**src/rtl/keypad_entry_ctrl.sv**
```systemverilog
// keypad_entry_ctrl
//   Collects key presses from the 4x4 keypad scanner into a 4-digit BCD entry.
//   Digits shift in from the right. BACKSPACE drops the newest digit, CLEAR
//   empties the buffer, and ENTER commits the buffer. A partial entry that sees
//   no key press for TIMEOUT_CYCLES clocks is discarded.
//
// Ports
//   clk            system clock
//   reset_p        synchronous, active-high reset
//   key_value      scanned key code, valid while key_valid=1
//   key_valid      level from the scanner, high while a key is held
//   display_value  live entry buffer, 4 BCD nibbles, [15:12] most significant
//   entered_value  last committed entry, held until the next commit
//   entry_done     one-cycle pulse when entered_value updates
//   entry_err      one-cycle pulse on a rejected key
//   entry_timeout  one-cycle pulse when an idle entry is discarded
//   digit_count    number of digits in the buffer, 0..4
//   busy           high whenever the buffer holds at least one digit
//
// State | meaning
// EMPTY | no digits buffered, idle timer held at 0
// ENTRY | 1-3 digits buffered, idle timer running
// FULL  | 4 digits buffered, further digits rejected, idle timer running

module keypad_entry_ctrl #(
    parameter int TIMEOUT_CYCLES = 500_000_000,
    parameter int CNT_W          = 32
) (
    input  logic        clk,
    input  logic        reset_p,
    input  logic [3:0]  key_value,
    input  logic        key_valid,
    output logic [15:0] display_value,
    output logic [15:0] entered_value,
    output logic        entry_done,
    output logic        entry_err,
    output logic        entry_timeout,
    output logic [2:0]  digit_count,
    output logic        busy
);

    typedef enum logic [1:0] {
        EMPTY = 2'd0,
        ENTRY = 2'd1,
        FULL  = 2'd2
    } state_t;

    localparam logic [CNT_W-1:0] IDLE_LAST = CNT_W'(TIMEOUT_CYCLES - 1);

    state_t             state;
    state_t             state_n;
    logic [15:0]        entry_buf;
    logic [15:0]        buf_n;
    logic [15:0]        entered_n;
    logic [2:0]         count_n;
    logic               done_n;
    logic               err_n;
    logic               timeout_n;
    logic               kv_d;
    logic [CNT_W-1:0]   idle_cnt;
    logic [CNT_W-1:0]   idle_n;
    logic               press;
    logic               idle_expired;

    // One action per press: only the first cycle of key_valid counts.
    assign press        = key_valid & ~kv_d;
    assign idle_expired = (idle_cnt == IDLE_LAST);

    assign display_value = entry_buf;
    assign busy          = (state != EMPTY);

    always_ff @(posedge clk) begin
        if (reset_p) begin
            state         <= EMPTY;
            entry_buf     <= '0;
            entered_value <= '0;
            digit_count   <= '0;
            entry_done    <= 1'b0;
            entry_err     <= 1'b0;
            entry_timeout <= 1'b0;
            kv_d          <= 1'b0;
            idle_cnt      <= '0;
        end else begin
            state         <= state_n;
            entry_buf     <= buf_n;
            entered_value <= entered_n;
            digit_count   <= count_n;
            entry_done    <= done_n;
            entry_err     <= err_n;
            entry_timeout <= timeout_n;
            kv_d          <= key_valid;
            idle_cnt      <= idle_n;
        end
    end

    always_comb begin
        buf_n     = entry_buf;
        count_n   = digit_count;
        entered_n = entered_value;
        done_n    = 1'b0;
        err_n     = 1'b0;
        timeout_n = 1'b0;
        idle_n    = '0;
        state_n   = EMPTY;

        case (state)
            EMPTY, ENTRY, FULL: begin
                // A press always wins over an expiring idle timer; the
                // counter stays 0 because any press restarts it.
                if (press) begin
                    if (key_value <= 4'h9) begin
                        if (state == FULL) begin
                            err_n = 1'b1;
                        end else begin
                            buf_n   = {entry_buf[11:0], key_value};
                            count_n = digit_count + 3'd1;
                        end
                    end else begin
                        case (key_value)
                            4'hA: begin
                                if (state != EMPTY) begin
                                    buf_n   = {4'h0, entry_buf[15:4]};
                                    count_n = digit_count - 3'd1;
                                end
                            end
                            4'hB: begin
                                buf_n   = '0;
                                count_n = '0;
                            end
                            4'hC: begin
                                if (state != EMPTY) begin
                                    entered_n = entry_buf;
                                    done_n    = 1'b1;
                                    buf_n     = '0;
                                    count_n   = '0;
                                end else begin
                                    err_n = 1'b1;
                                end
                            end
                            default: ;
                        endcase
                    end
                end else if (state != EMPTY) begin
                    if (idle_expired) begin
                        buf_n     = '0;
                        count_n   = '0;
                        timeout_n = 1'b1;
                    end else begin
                        idle_n = idle_cnt + CNT_W'(1);
                    end
                end

                if (count_n == 3'd0) begin
                    state_n = EMPTY;
                end else if (count_n == 3'd4) begin
                    state_n = FULL;
                end else begin
                    state_n = ENTRY;
                end
            end
            default: begin
                // Unreachable encoding: fall back to a clean, empty entry.
                buf_n   = '0;
                count_n = '0;
            end
        endcase
    end

endmodule

```
**config.mk**
```make
export PLATFORM = asap7
export DESIGN_NAME = keypad_entry_ctrl
export DESIGN_NICKNAME = d
export VERILOG_FILES = /design/src/rtl/keypad_entry_ctrl.sv
export SDC_FILE = /design/constraint.sdc
export NUM_CORES = 1
export LEC_CHECK = 0
export BUFFER_PORTS_ARGS = -buffer_cell BUFx2_ASAP7_75t_R
export CAP_MARGIN = 10
export CORE_ASPECT_RATIO = 0.8
export CORE_MARGIN = 1.2
export CORE_UTILIZATION = 45
export CORNER = BC
export CTS_CLUSTER_DIAMETER = 25
export DETAILED_ROUTE_END_ITERATION = 7
export GPL_ROUTABILITY_DRIVEN = 1
export GPL_TIMING_DRIVEN = 1
export PLACE_DENSITY = 0.65
export SKIP_CTS_REPAIR_TIMING = 1
export SYNTH_ARGS = -nofsm -noshare
export SYNTH_HDL_FRONTEND = slang
export SYNTH_SLANG_ARGS = --single-unit
```
**constraint.sdc**
```tcl
# times in ps, capacitances in fF
create_clock -name clk -period 375 [get_ports clk]
set_input_delay 18.75 -clock clk [delete_from_list [all_inputs] [get_ports clk]]
set_output_delay 18.75 -clock clk [all_outputs]
set_load 3 [all_outputs]
```
== Yosys cells after proc, flatten, opt, wreduce, memory -nomap -nowiden ==
Cells that the tools add are included.

* $add $sub $neg: 3
* Magnitude comparators: 1
* Equality and inequality tests: 11
* Multiplexer cells: 24
* Bitwise logic cells: 7
* Reductions and logical operators: 14

{| class="wikitable"
|+ Operator list
! cell !! number
|-
| $mux 16 || 7
|-
| $pmux 16 s3 || 1
|-
| $add 32x1->32 const B || 1
|-
| $eq 32x29->1 const B || 1
|-
| $mux 3 || 8
|-
| $eq 4x4->1 const B || 3
|-
| $reduce_or 5->1 || 2
|-
| $ne 3x3->1 const B || 3
|-
| $pmux 3 s3 || 1
|-
| $reduce_or 3->1 || 3
|-
| $mux 1 || 6
|-
| $not 1->1 || 6
|-
| $reduce_and 6->1 || 1
|-
| $reduce_bool 2->1 || 3
|-
| $ne 5x1->1 const B || 1
|-
| $reduce_and 5->1 || 1
|-
| $le 4x4->1 const B || 1
|-
| $reduce_or 4->1 || 1
|-
| $add 3x1->3 const B || 1
|-
| $eq 3x3->1 const B || 1
|-
| $logic_not 3->1 || 1
|-
| $sub 3x1->3 const B || 1
|-
| $eq 2x1->1 const B || 1
|-
| $eq 2x2->1 const B || 1
|-
| 4 further kinds || 4
|}

* Register bits: 73
* Bits of input ports: 7
* Output and inout port bits: 39
* Word-level logic and storage cells: 69

== Depth between registers and ports, before layout ==
Gate-level depths: netlist (run 1).

* Depth after elaboration: 8
* Mapped depth: 8
* Gate-level depth less buffers: 8

== Least setup slack after synthesis (run 1) ==
No wires, ideal clock.

* Path type: register to register
* Start: reg idle_cnt[0]
* End: reg idle_cnt[31]
* Setup time: 14.9 ps
* Data arrival time: 271.6 ps
* Required time: 360.1 ps
* Slack: 88.5 ps
* Cell stages (with the launch flop): 9
* Buffers on the path: 1
* Period minus slack after synthesis: 286.5 ps
* Cells stage by stage: DFFHQNx1 -> OR4x1 -> OR5x1 -> OR4x1 -> OR3x1 -> BUFx3 -> OR3x1 -> XOR2x2 -> AND2x4

* Cells in the longest elaborated chain, start to end: 2
* Elaborated cells between the ends (all ways): 3
* Those cells by class: add/sub (1); eq/ne (1); reduce/logical (1)

{| class="wikitable"
|+ RTL lines
! element !! RTL line !! RTL
|-
| start, declared || 60 || <nowiki>logic [CNT_W-1:0] idle_cnt;</nowiki>
|-
| start signal, assigned || 92 || <nowiki>idle_cnt <= idle_n;</nowiki>
|-
| branches (longest 2 deep; another with $add 32x1->32) || -- ||
|}

Parallel ways; which one is timed is not known.
A chain may end at the register's enable or synchronous reset.

== Worst setup path after layout (run 1) ==
Ends and elaborated chain as after synthesis.

==> flow_summary_export.csv, run 1 <==
group,metric,value,unit
power_and_ir_drop,power_leakage,36.01,nW
clock_network,ctsRootBufferMaster,"BUFx4",
grt,grt_pass1_wl,1.572,mm
setup_path,path_max_fanout,8,
drt,postRouteAntennaNets,0,
cells_and_area,utilization,52.98,%
place,dp_hpwl,710.8,um
setup_path,slowest_delay,50,ps
cells_and_area,antenna_cells,0,
yosys,synthDistinctLibCells,27,
clock_network,cts_sinks,73,
setup_path,worstSetupEndpointType,"flip-flop",
min_path,hold_path_depth,4,
job,drv_cap,0,
grt,track_usage,7.099,%
power_and_ir_drop,finalPower,0.6732,mW
timing,finalSetupTns,0,ps
yosys,yosys_warnings,1,
min_path,hold_class,"in2reg",
cells_and_area,drive_gt1_share,32.43,%
power_and_ir_drop,seqPwrFrac,46.0,%
floorplan,fp.dieH,11.94,um
timing,hold_violations,0,
setup_path,reg2reg_to,"idle_cnt[31]",
setup_path,r2r_cells,7,
timing,fin_hold_ws,10.05,ps
yosys,synth_flop_cell,"DFFHQNx1",
floorplan,fp.coreArea,109.1,um^2
setup_path,crit_type,"reg2reg",
timing,finalCriticalPeriod,299.1,ps
drt,wire_per_inst,1.893,um
power_and_ir_drop,internal-power,0.5064,mW
yosys,synth_top_cell_area_share,41.56,%
drt,vias,3640,
setup_path,arrival,341,ps
setup_path,slowest_stage,"DFFHQNx1",
clock_network,cts_tree,"done",
drt,drt-initial-drc-count,71,
clock_network,cts_made_buffers,9,
setup_path,path_cells,"OR4x1 > OR5x1 > OR4x1 > OR3x1 > OR3x1 > XOR2x2 > AND2x4",
cells_and_area,fillCellCount,574,
yosys,netlist_instances,401,
drt,dr_wl_m3,405,um
yosys,synth_area_per_cell,0.1277,um^2
floorplan,start_util,46.97,%
timing,skew,2.851,ps
cells_and_area,seq_area,21.29,um^2
setup_path,cp-start-kind,"flip-flop",
clock_network,cts_max_level,3,
power_and_ir_drop,vdd_ir_drop_max,4.220,mV
setup_path,r2r_slack,76,ps
yosys,ys_seq_area_share,41.56,%
power_and_ir_drop,power_frac_clock,43.2,%
place,io_buffers,45,
grt,grt_max_degree,23,
min_path,min-delay-start,"key_valid",
place,place.gp.congestion,0.5573,
drt,dr_wl_m4,82,um
floorplan,io_pins,46,
timing,grt_setup_unrepaired,"no",
cells_and_area,syn_to_final_growth,12.81,%
power_and_ir_drop,p_sw,0.1668,mW
yosys,netlist_top_cells_area,"DFFHQNx1, NAND2x1, OA211x2, AND3x1, INVx1",
grt,grtUsagem3,12.00,%
power_and_ir_drop,sw_frac_of_total,24.77,%
cells_and_area,multi_input_comb_area,26.00,um^2
clock_network,clk_latency,47,ps
floorplan,die_area,171.1,um^2
yosys,syn_nets,408,
drt,vias_per_cell,7.109,
grt,m4_usage,2.384,%
timing,max-slew-margin-rel,59.68,%
timing,slew_viol_final,0,
timing,max_clock_freq,3.344,GHz
min_path,whs_endpoint,"kv_d",
clock_network,clock_path_buffers,2,
yosys,synth_top_cell_by_area,"DFFHQNx1",
timing,worstMarginPinSlew,129.0,ps
outcome,status,"completed",
cells_and_area,layout.nets,446,
drt,wl_m2,449,um
grt,busiest_layer,"M2",
setup_path,reg2reg_from,"idle_cnt[0]",
power_and_ir_drop,comb_power_share,10.8,%
power_and_ir_drop,power.density,11650,mW/mm^2
drt,drc,0,
yosys,synthesis.area,51.22,um^2
timing,setup_viol,0,
yosys,synthArstFlopShare,0,%
grt,grt_pass1_vias,3177,
timing,period_share,79.75,%
grt,globalRoutem2Util,18.05,%
floorplan,row_count,34,
drt,firstDrtPassIters,4,
clock_network,clkTransAtPathRegs,19,ps
yosys,synth.ff_latch_count,73,
grt,gr-total-overflow,0,
drt,wl,969,um
setup_path,crit_required,417,ps
floorplan,die_w,14.33,um
stage by stage:
step | area, um^2 | std cells | setup WS (ps)
finish | 57.78 | 512 | 75.93
floorplan | 51.22 | 401 | 88.47
detailed placement | 55.04 | 494 | 71.46
global placement | 55.04 | 494 | 77.18
CTS | 57.63 | 510 | 76.33
global route | 57.78 | 512 | 69.83
metal layers:
| layer | vias up | share of wire, % |
|---|---|---|
| M1 | 1454 | - |
| M4 | 37 | 8.5 |
| M5 | 0 | 3.2 |
| M7 | - | 0 |
| M3 | 201 | 42 |
| M2 | 1948 | 46 |
| M6 | 0 | 0 |
cells by family after synthesis:
family          synth area share (%)
simple gates                   28.38
compound gates                 19.24
buf+inv                        7.686
flops                          41.56
xor+xnor                       3.131
critical path: cells and delay by family (launching register included):
| family | cells | cell delay, ps |
|---|---|---|
| and+or+nand+nor | 6 | 215 |
| xor gates and xnor gates | 1 | 27 |
| DFF | 1 | 50 |
placed cells by master (no fill, tap or decap), types with 6 or more instances in the layout:
master and n:
DFFHQNx1 73, INVx1 53, BUFx2 47, NAND2x1 44
OA211x2 32, AND3x1 28, AND2x2 25, AO21x1 18
OR3x1 16, OR4x1 15, OAI21x1 12, OAI22x1 11
BUFx4 9, OR2x2 7, NOR2x1 6, AND4x1 6
cell type report:
cell class              count  area share [%]
clock buffers              14           4.113
multi-input cells         253           44.99
well taps                  68           3.432
flip-flops and latches     73           36.84
clock inverters             2          0.3785
repair buffers             49           6.233
inverters                  53           4.012
sequential cells by signal (all words and copies together), names as in the netlist:
register	count
entry_done	1
entry_timeout	1
kv_d	1
idle_cnt	32
display_value	16
entered_value	16
entry_err	1
digit_count	3
state	2
cells in the mapped netlist, drive strengths merged (3+ instances only):
master / number
NAND3: 3
BUF: 22
AND3: 28
AO32: 4
OR2: 7
DFFHQN: 73
NOR2: 6
OR4: 15
XNOR2: 5
OA211: 32
OR3: 16
INV: 53
AO21: 18
AND2: 26
XOR2: 5
OAI22: 11
OR5: 5
AND4: 6
OA21: 4
NAND2: 44
OAI21: 12
power by group through the flow:
stage | clock network (mW) | registers [mW] | logic [mW]
after floorplan | 0 | 0.319 | 0.0615
after global placement | 0 | 0.321 | 0.0721
after detailed placement | 0 | 0.321 | 0.0723
after CTS | 0.294 | 0.309 | 0.0724
after global routing | 0.303 | 0.309 | 0.0762
final | 0.291 | 0.309 | 0.0728
worst max-delay path by stage:
stage	endpoint	from	slack, ps
2_1_floorplan	idle_cnt[31]	idle_cnt[0]	88
3_3_place_gp	idle_cnt[31]	idle_cnt[0]	77
3_5_place_dp	idle_cnt[31]	idle_cnt[0]	71
4_1_cts	idle_cnt[31]	idle_cnt[0]	76
5_1_grt	idle_cnt[31]	idle_cnt[0]	70
6_report	idle_cnt[31]	idle_cnt[0]	76
No activity file was read; power rests on OpenSTA's default activity.
==> run 2: changes to the inputs <==
Clock period 375 ps to 308 ps, I/O delays scaled along.
==> run 2 against run 1 <==
Net effect:
- final cell count up 0.98%
- count of clock-buffer cells in the layout decreased by 4
- critical endpoint unchanged
- cell area rose by 0.50%
==> flow_summary_export.csv, run 2 (synthesis gave the netlist of run 1 again) <==
group,metric,value,unit
clock_network,ctsRootBufferMaster,"BUFx4",
power_and_ir_drop,power_leakage,35.96,nW
cells_and_area,final_cell_mix,"DFFHQNx1, INVx1, BUFx2, NAND2x1, OA211x2",
floorplan,start_util,46.97,%
place,postPlaceCellArea,55.48,um^2
cells_and_area,largest_reg_flops,32,
setup_path,r2r_slack,29,ps
setup_path,cp-start-kind,"flip-flop",
power_and_ir_drop,finalPower,0.7538,mW
setup_path,slowest_delay,51,ps
grt,track_usage,7.107,%
cells_and_area,drive_gt1_share,33.18,%
cells_and_area,final_common_cell,"DFFHQNx1",
setup_path,reg2reg_from,"idle_cnt[0]",
timing,fin_hold_ws,6.268,ps
clock_network,cts_made_buffers,9,
floorplan,die_area,171.1,um^2
setup_path,arrival,319,ps
clock_network,cts_tree,"done",
drt,vias_per_cell,7.103,
cells_and_area,antenna_cells,0,
timing,setup_viol,0,
outcome,status,"completed",
floorplan,die_w,14.33,um
cells_and_area,layout.nets,451,
place,place.gp.congestion,0.5776,
job,drv_cap,0,
drt,wl,990,um
floorplan,fp.coreArea,109.1,um^2
floorplan,fp.dieH,11.94,um
power_and_ir_drop,vdd_ir_drop_max,3.724,mV
timing,max_clock_freq,3.582,GHz
min_path,hold_class,"in2reg",
timing,slew_viol_final,0,
timing,max-slew-margin-rel,60.65,%
timing,period_share,90.64,%
drt,postRouteAntennaNets,0,
drt,drt-initial-drc-count,126,
grt,gr-total-overflow,0,
floorplan,row_count,34,
timing,worstMarginPinSlew,125.9,ps
place,io_buffers,45,
floorplan,io_pins,46,
setup_path,worstSetupEndpointType,"flip-flop",
clock_network,cts_max_level,3,
clock_network,clk_latency,48,ps
setup_path,reg2reg_to,"idle_cnt[31]",
setup_path,startpoint,"idle_cnt[0]",
grt,grt_pass1_wl,1.561,mm
clock_network,clkTransAtPathRegs,21,ps
timing,finalSetupTns,0,ps
cells_and_area,stdcell_area,58.07,um^2
drt,wire_per_inst,1.915,um
drt,drc,0,
setup_path,cp-endpoint,"idle_cnt[31]",
drt,vias,3672,
timing,grt_setup_unrepaired,"no",
grt,grt_max_degree,23,
timing,finalCriticalPeriod,279.2,ps
setup_path,r2r_cells,7,
power_and_ir_drop,power.density,12980,mW/mm^2
timing,skew,3.878,ps
setup_path,path_max_fanout,5,
setup_path,crit_type,"reg2reg",
cells_and_area,largest_register,"idle_cnt",
clock_network,cts_sinks,73,
cells_and_area,syn_to_final_growth,13.38,%
setup_path,crit_required,348,ps
clock_network,clock_path_buffers,2,
timing,hold_violations,0,
drt,firstDrtPassIters,4,
setup_path,path_cells,"OR4x1 > OR5x1 > OR4x1 > OR3x1 > OR3x1 > XOR2x2 > AND2x4",
setup_path,slowest_stage,"DFFHQNx1",
grt,grt_pass1_vias,3198,
place,dp_hpwl,719.1,um
## run 2: critical path, delay by kind of cell (launching register included)
| kind | cells | cell delay [ps] |
|---|---|---|
| flops | 1 | 51 |
| simple gates | 6 | 192 |
| xor+xnor | 1 | 26 |
## run 2: how the worst min path moves through the flow
| stage | start | to | slack [ps] | cells past startpoint |
|---|---|---|---|---|
| global placement | key_valid | kv_d | 34 | 2 |
| detailed placement | key_valid | kv_d | 33 | 2 |
| CTS | key_valid | kv_d | -19 | 2 |
| floorplan | key_valid | kv_d | 18 | 1 |
| finish | key_valid | kv_d | 6 | 4 |
| global route | key_valid | kv_d | 5 | 4 |
## run 2: area by class of cell
type / count / area, um^2
multi-input combinational: 253 / 26.00
inverter: 53 / 2.318
fill: 555 / 50.99
clock buffer: 10 / 1.356
tap: 68 / 1.983
clock inverter: 6 / 1.094
timing repair buffer: 54 / 4.039
sequential: 73 / 21.29
## run 2: routing by layer
layer / vias up / GRT usage [%] / wire [um]
M7: - / 0 / 0
M6: 0 / 0 / 0
M5: 0 / 2.032 / 32
M4: 37 / 2.566 / 90
M3: 221 / 11.52 / 404
M2: 1950 / 18.76 / 463
M1: 1464 / - / -
## run 2: power breakdown
group,total (mW),internal [mW],switching [mW]
logic,0.0903,0.0386,0.0517
registers,0.376,0.366,0.0104
clock network,0.287,0.131,0.156
total,0.754,0.536,0.218
## run 2: metrics by stage
step                      setup WS, ps  cells  util [%]
after floorplan                  21.47    401         -
after global placement           32.86    499     50.87
after detailed placement         28.41    499     50.87
after CTS                        30.90    515     53.12
after global routing             22.68    517     53.25
final                            28.83    517     53.25
==> run 3: changes to the inputs <==
Settings changed: CELL_PAD_IN_SITES_DETAIL_PLACEMENT from default to 0, CELL_PAD_IN_SITES_GLOBAL_PLACEMENT from default to 1, CORE_UTILIZATION 45 to 46, PLACE_DENSITY 0.65 to 0.8.
==> run 3 against run 2 <==
Net effect:
- sequential power is essentially flat
- combinational power is essentially flat
- clock power shrank 18%
- maximum frequency grew 1.7%
- cell area shrank 1.4%
==> flow_summary_export.csv, run 3 (synthesis gave the netlist of run 1 again) <==
group,metric,value,unit
drt,drt-initial-drc-count,89,
clock_network,clock_path_buffers,2,
min_path,min-delay-start,"key_valid",
cells_and_area,final_common_cell,"DFFHQNx1",
drt,vias,3628,
setup_path,arrival,316,ps
power_and_ir_drop,seqPwrFrac,53.7,%
setup_path,path_cells,"OR4x1 > OR5x1 > OR4x1 > OR3x1 > OR3x1 > XOR2x2 > AND2x4",
timing,finalCriticalPeriod,274.6,ps
timing,max_clock_freq,3.641,GHz
outcome,status,"completed",
job,drv_cap,0,
power_and_ir_drop,power.density,12280,mW/mm^2
floorplan,die_w,14.20,um
setup_path,worstSetupEndpointType,"flip-flop",
power_and_ir_drop,sw_frac_of_total,27.54,%
clock_network,cts_tree,"done",
timing,setup_viol,0,
floorplan,row_count,34,
power_and_ir_drop,internal-power,0.5094,mW
grt,grt_pass1_wl,1.581,mm
place,io_buffers,45,
cells_and_area,largest_register,"idle_cnt",
clock_network,clkTransAtPathRegs,18,ps
drt,wl,981,um
setup_path,crit_required,349,ps
timing,period_share,89.16,%
floorplan,fp.dieH,11.84,um
cells_and_area,largest_reg_flops,32,
cells_and_area,layout.nets,451,
cells_and_area,final_cell_mix,"DFFHQNx1, INVx1, BUFx2, NAND2x1, OA211x2",
setup_path,reg2reg_from,"idle_cnt[0]",
timing,worstMarginPinSlew,124.7,ps
timing,max-slew-margin-rel,61.02,%
grt,track_usage,7.373,%
power_and_ir_drop,power_frac_clock,33.5,%
clock_network,clk_latency,47,ps
setup_path,r2r_slack,33,ps
timing,slew_viol_final,0,
place,place.gp.congestion,0.5838,
timing,hold_violations,0,
cells_and_area,syn_to_final_growth,11.76,%
place,postPlaceCellArea,55.48,um^2
drt,vias_per_cell,7.017,
drt,wire_per_inst,1.897,um
power_and_ir_drop,vdd_ir_drop_max,3.284,mV
drt,drc,0,
floorplan,die_area,168.1,um^2
drt,postRouteAntennaNets,0,
grt,gr-total-overflow,0,
power_and_ir_drop,p_sw,0.1936,mW
drt,firstDrtPassIters,4,
setup_path,cp-start-kind,"flip-flop",
grt,grt_pass1_vias,3191,
min_path,hold_path_depth,4,
floorplan,fp.coreArea,107.6,um^2
place,dp_hpwl,718.5,um
floorplan,start_util,47.62,%
timing,finalSetupTns,0,ps
setup_path,r2r_cells,7,
power_and_ir_drop,power_leakage,35.47,nW
place,dpl.cell_count,499,
floorplan,io_pins,46,
timing,grt_setup_unrepaired,"no",
setup_path,slowest_delay,50,ps
cells_and_area,utilization,53.21,%
clock_network,cts_made_buffers,9,
clock_network,ctsRootBufferMaster,"BUFx4",
cells_and_area,stdcell_area,57.24,um^2
clock_network,cts_max_level,3,
cells_and_area,stdcell_count,517,
cells_and_area,antenna_cells,0,
setup_path,path_max_fanout,5,
grt,grt_max_degree,23,
setup_path,crit_type,"reg2reg",
setup_path,slowest_stage,"DFFHQNx1",
timing,skew,2.917,ps
min_path,hold_class,"in2reg",
setup_path,reg2reg_to,"idle_cnt[31]",
power_and_ir_drop,comb_power_share,12.8,%
clock_network,cts_sinks,73,
min_path,whs_endpoint,"kv_d",
cells_and_area,drive_gt1_share,33.18,%
-- run 3: cell count changes in the layout (fill, tap and decap cells not counted) --
cell,previous run,this run
BUFx24,1,0
BUFx4f,0,3
INVx6,1,0
INVx5,3,2
CKINVDCx5p33,1,0
BUFx2,47,48
CKINVDCx6p67,1,0
INVx3,0,1
-- run 3: worst max-delay path by stage --
stage                   endpoint        start  slack [ps]  cells past startpoint
finish              idle_cnt[31]  idle_cnt[0]          33                      7
global route        idle_cnt[31]  idle_cnt[0]          28                      7
CTS                 idle_cnt[31]  idle_cnt[0]          35                      7
detailed placement  idle_cnt[31]  idle_cnt[0]          30                      7
global placement    idle_cnt[31]  idle_cnt[0]          35                      7
floorplan           idle_cnt[31]  idle_cnt[0]          21                      8
-- run 3: power groups by stage --
stage	combinational, mW	clock (mW)	sequential (mW)
6_report	0.0903	0.236	0.377
5_1_grt	0.0947	0.250	0.377
4_1_cts	0.0900	0.240	0.377
3_5_place_dp	0.0896	0	0.391
3_3_place_gp	0.0896	0	0.390
2_1_floorplan	0.0749	0	0.388
-- run 3: worst max-delay path, delay by kind of cell (launching register included) --
kind | cells | cell delay (ps)
AND/OR/NAND/NOR | 6 | 191
flip-flops | 1 | 50
XOR/XNOR | 1 | 26
-- run 3: layer usage --
layer	GRT usage [%]	vias to the layer above	routed length, um
M1	-	1464	-
M2	20.01	1915	443
M3	11.43	211	392
M4	2.828	38	111
M5	2.218	0	33
M6	0	0	0
M7	0	-	0
-- run 3: cell type report --
type,instances,area [um^2]
fill,543,50.33
multi-input combinational,253,26.00
sequential,73,21.29
timing repair buffer,54,4.039
inverter,53,2.318
tap,68,1.983
clock buffer,13,1.341
clock inverter,3,0.2770
-- run 3: through the flow --
| stage | total power [mW] | hold slack, ps | worst slack, ps |
|---|---|---|---|
| 3_3_place_gp | 0.4799 | 33.59 | 35.24 |
| 6_report | 0.7031 | 8.031 | 33.38 |
| 4_1_cts | 0.7068 | -17.89 | 34.90 |
| 3_5_place_dp | 0.4802 | 33.62 | 30.20 |
| 2_1_floorplan | 0.4630 | 18.36 | 21.47 |
| 5_1_grt | 0.7223 | 5.424 | 28.00 |
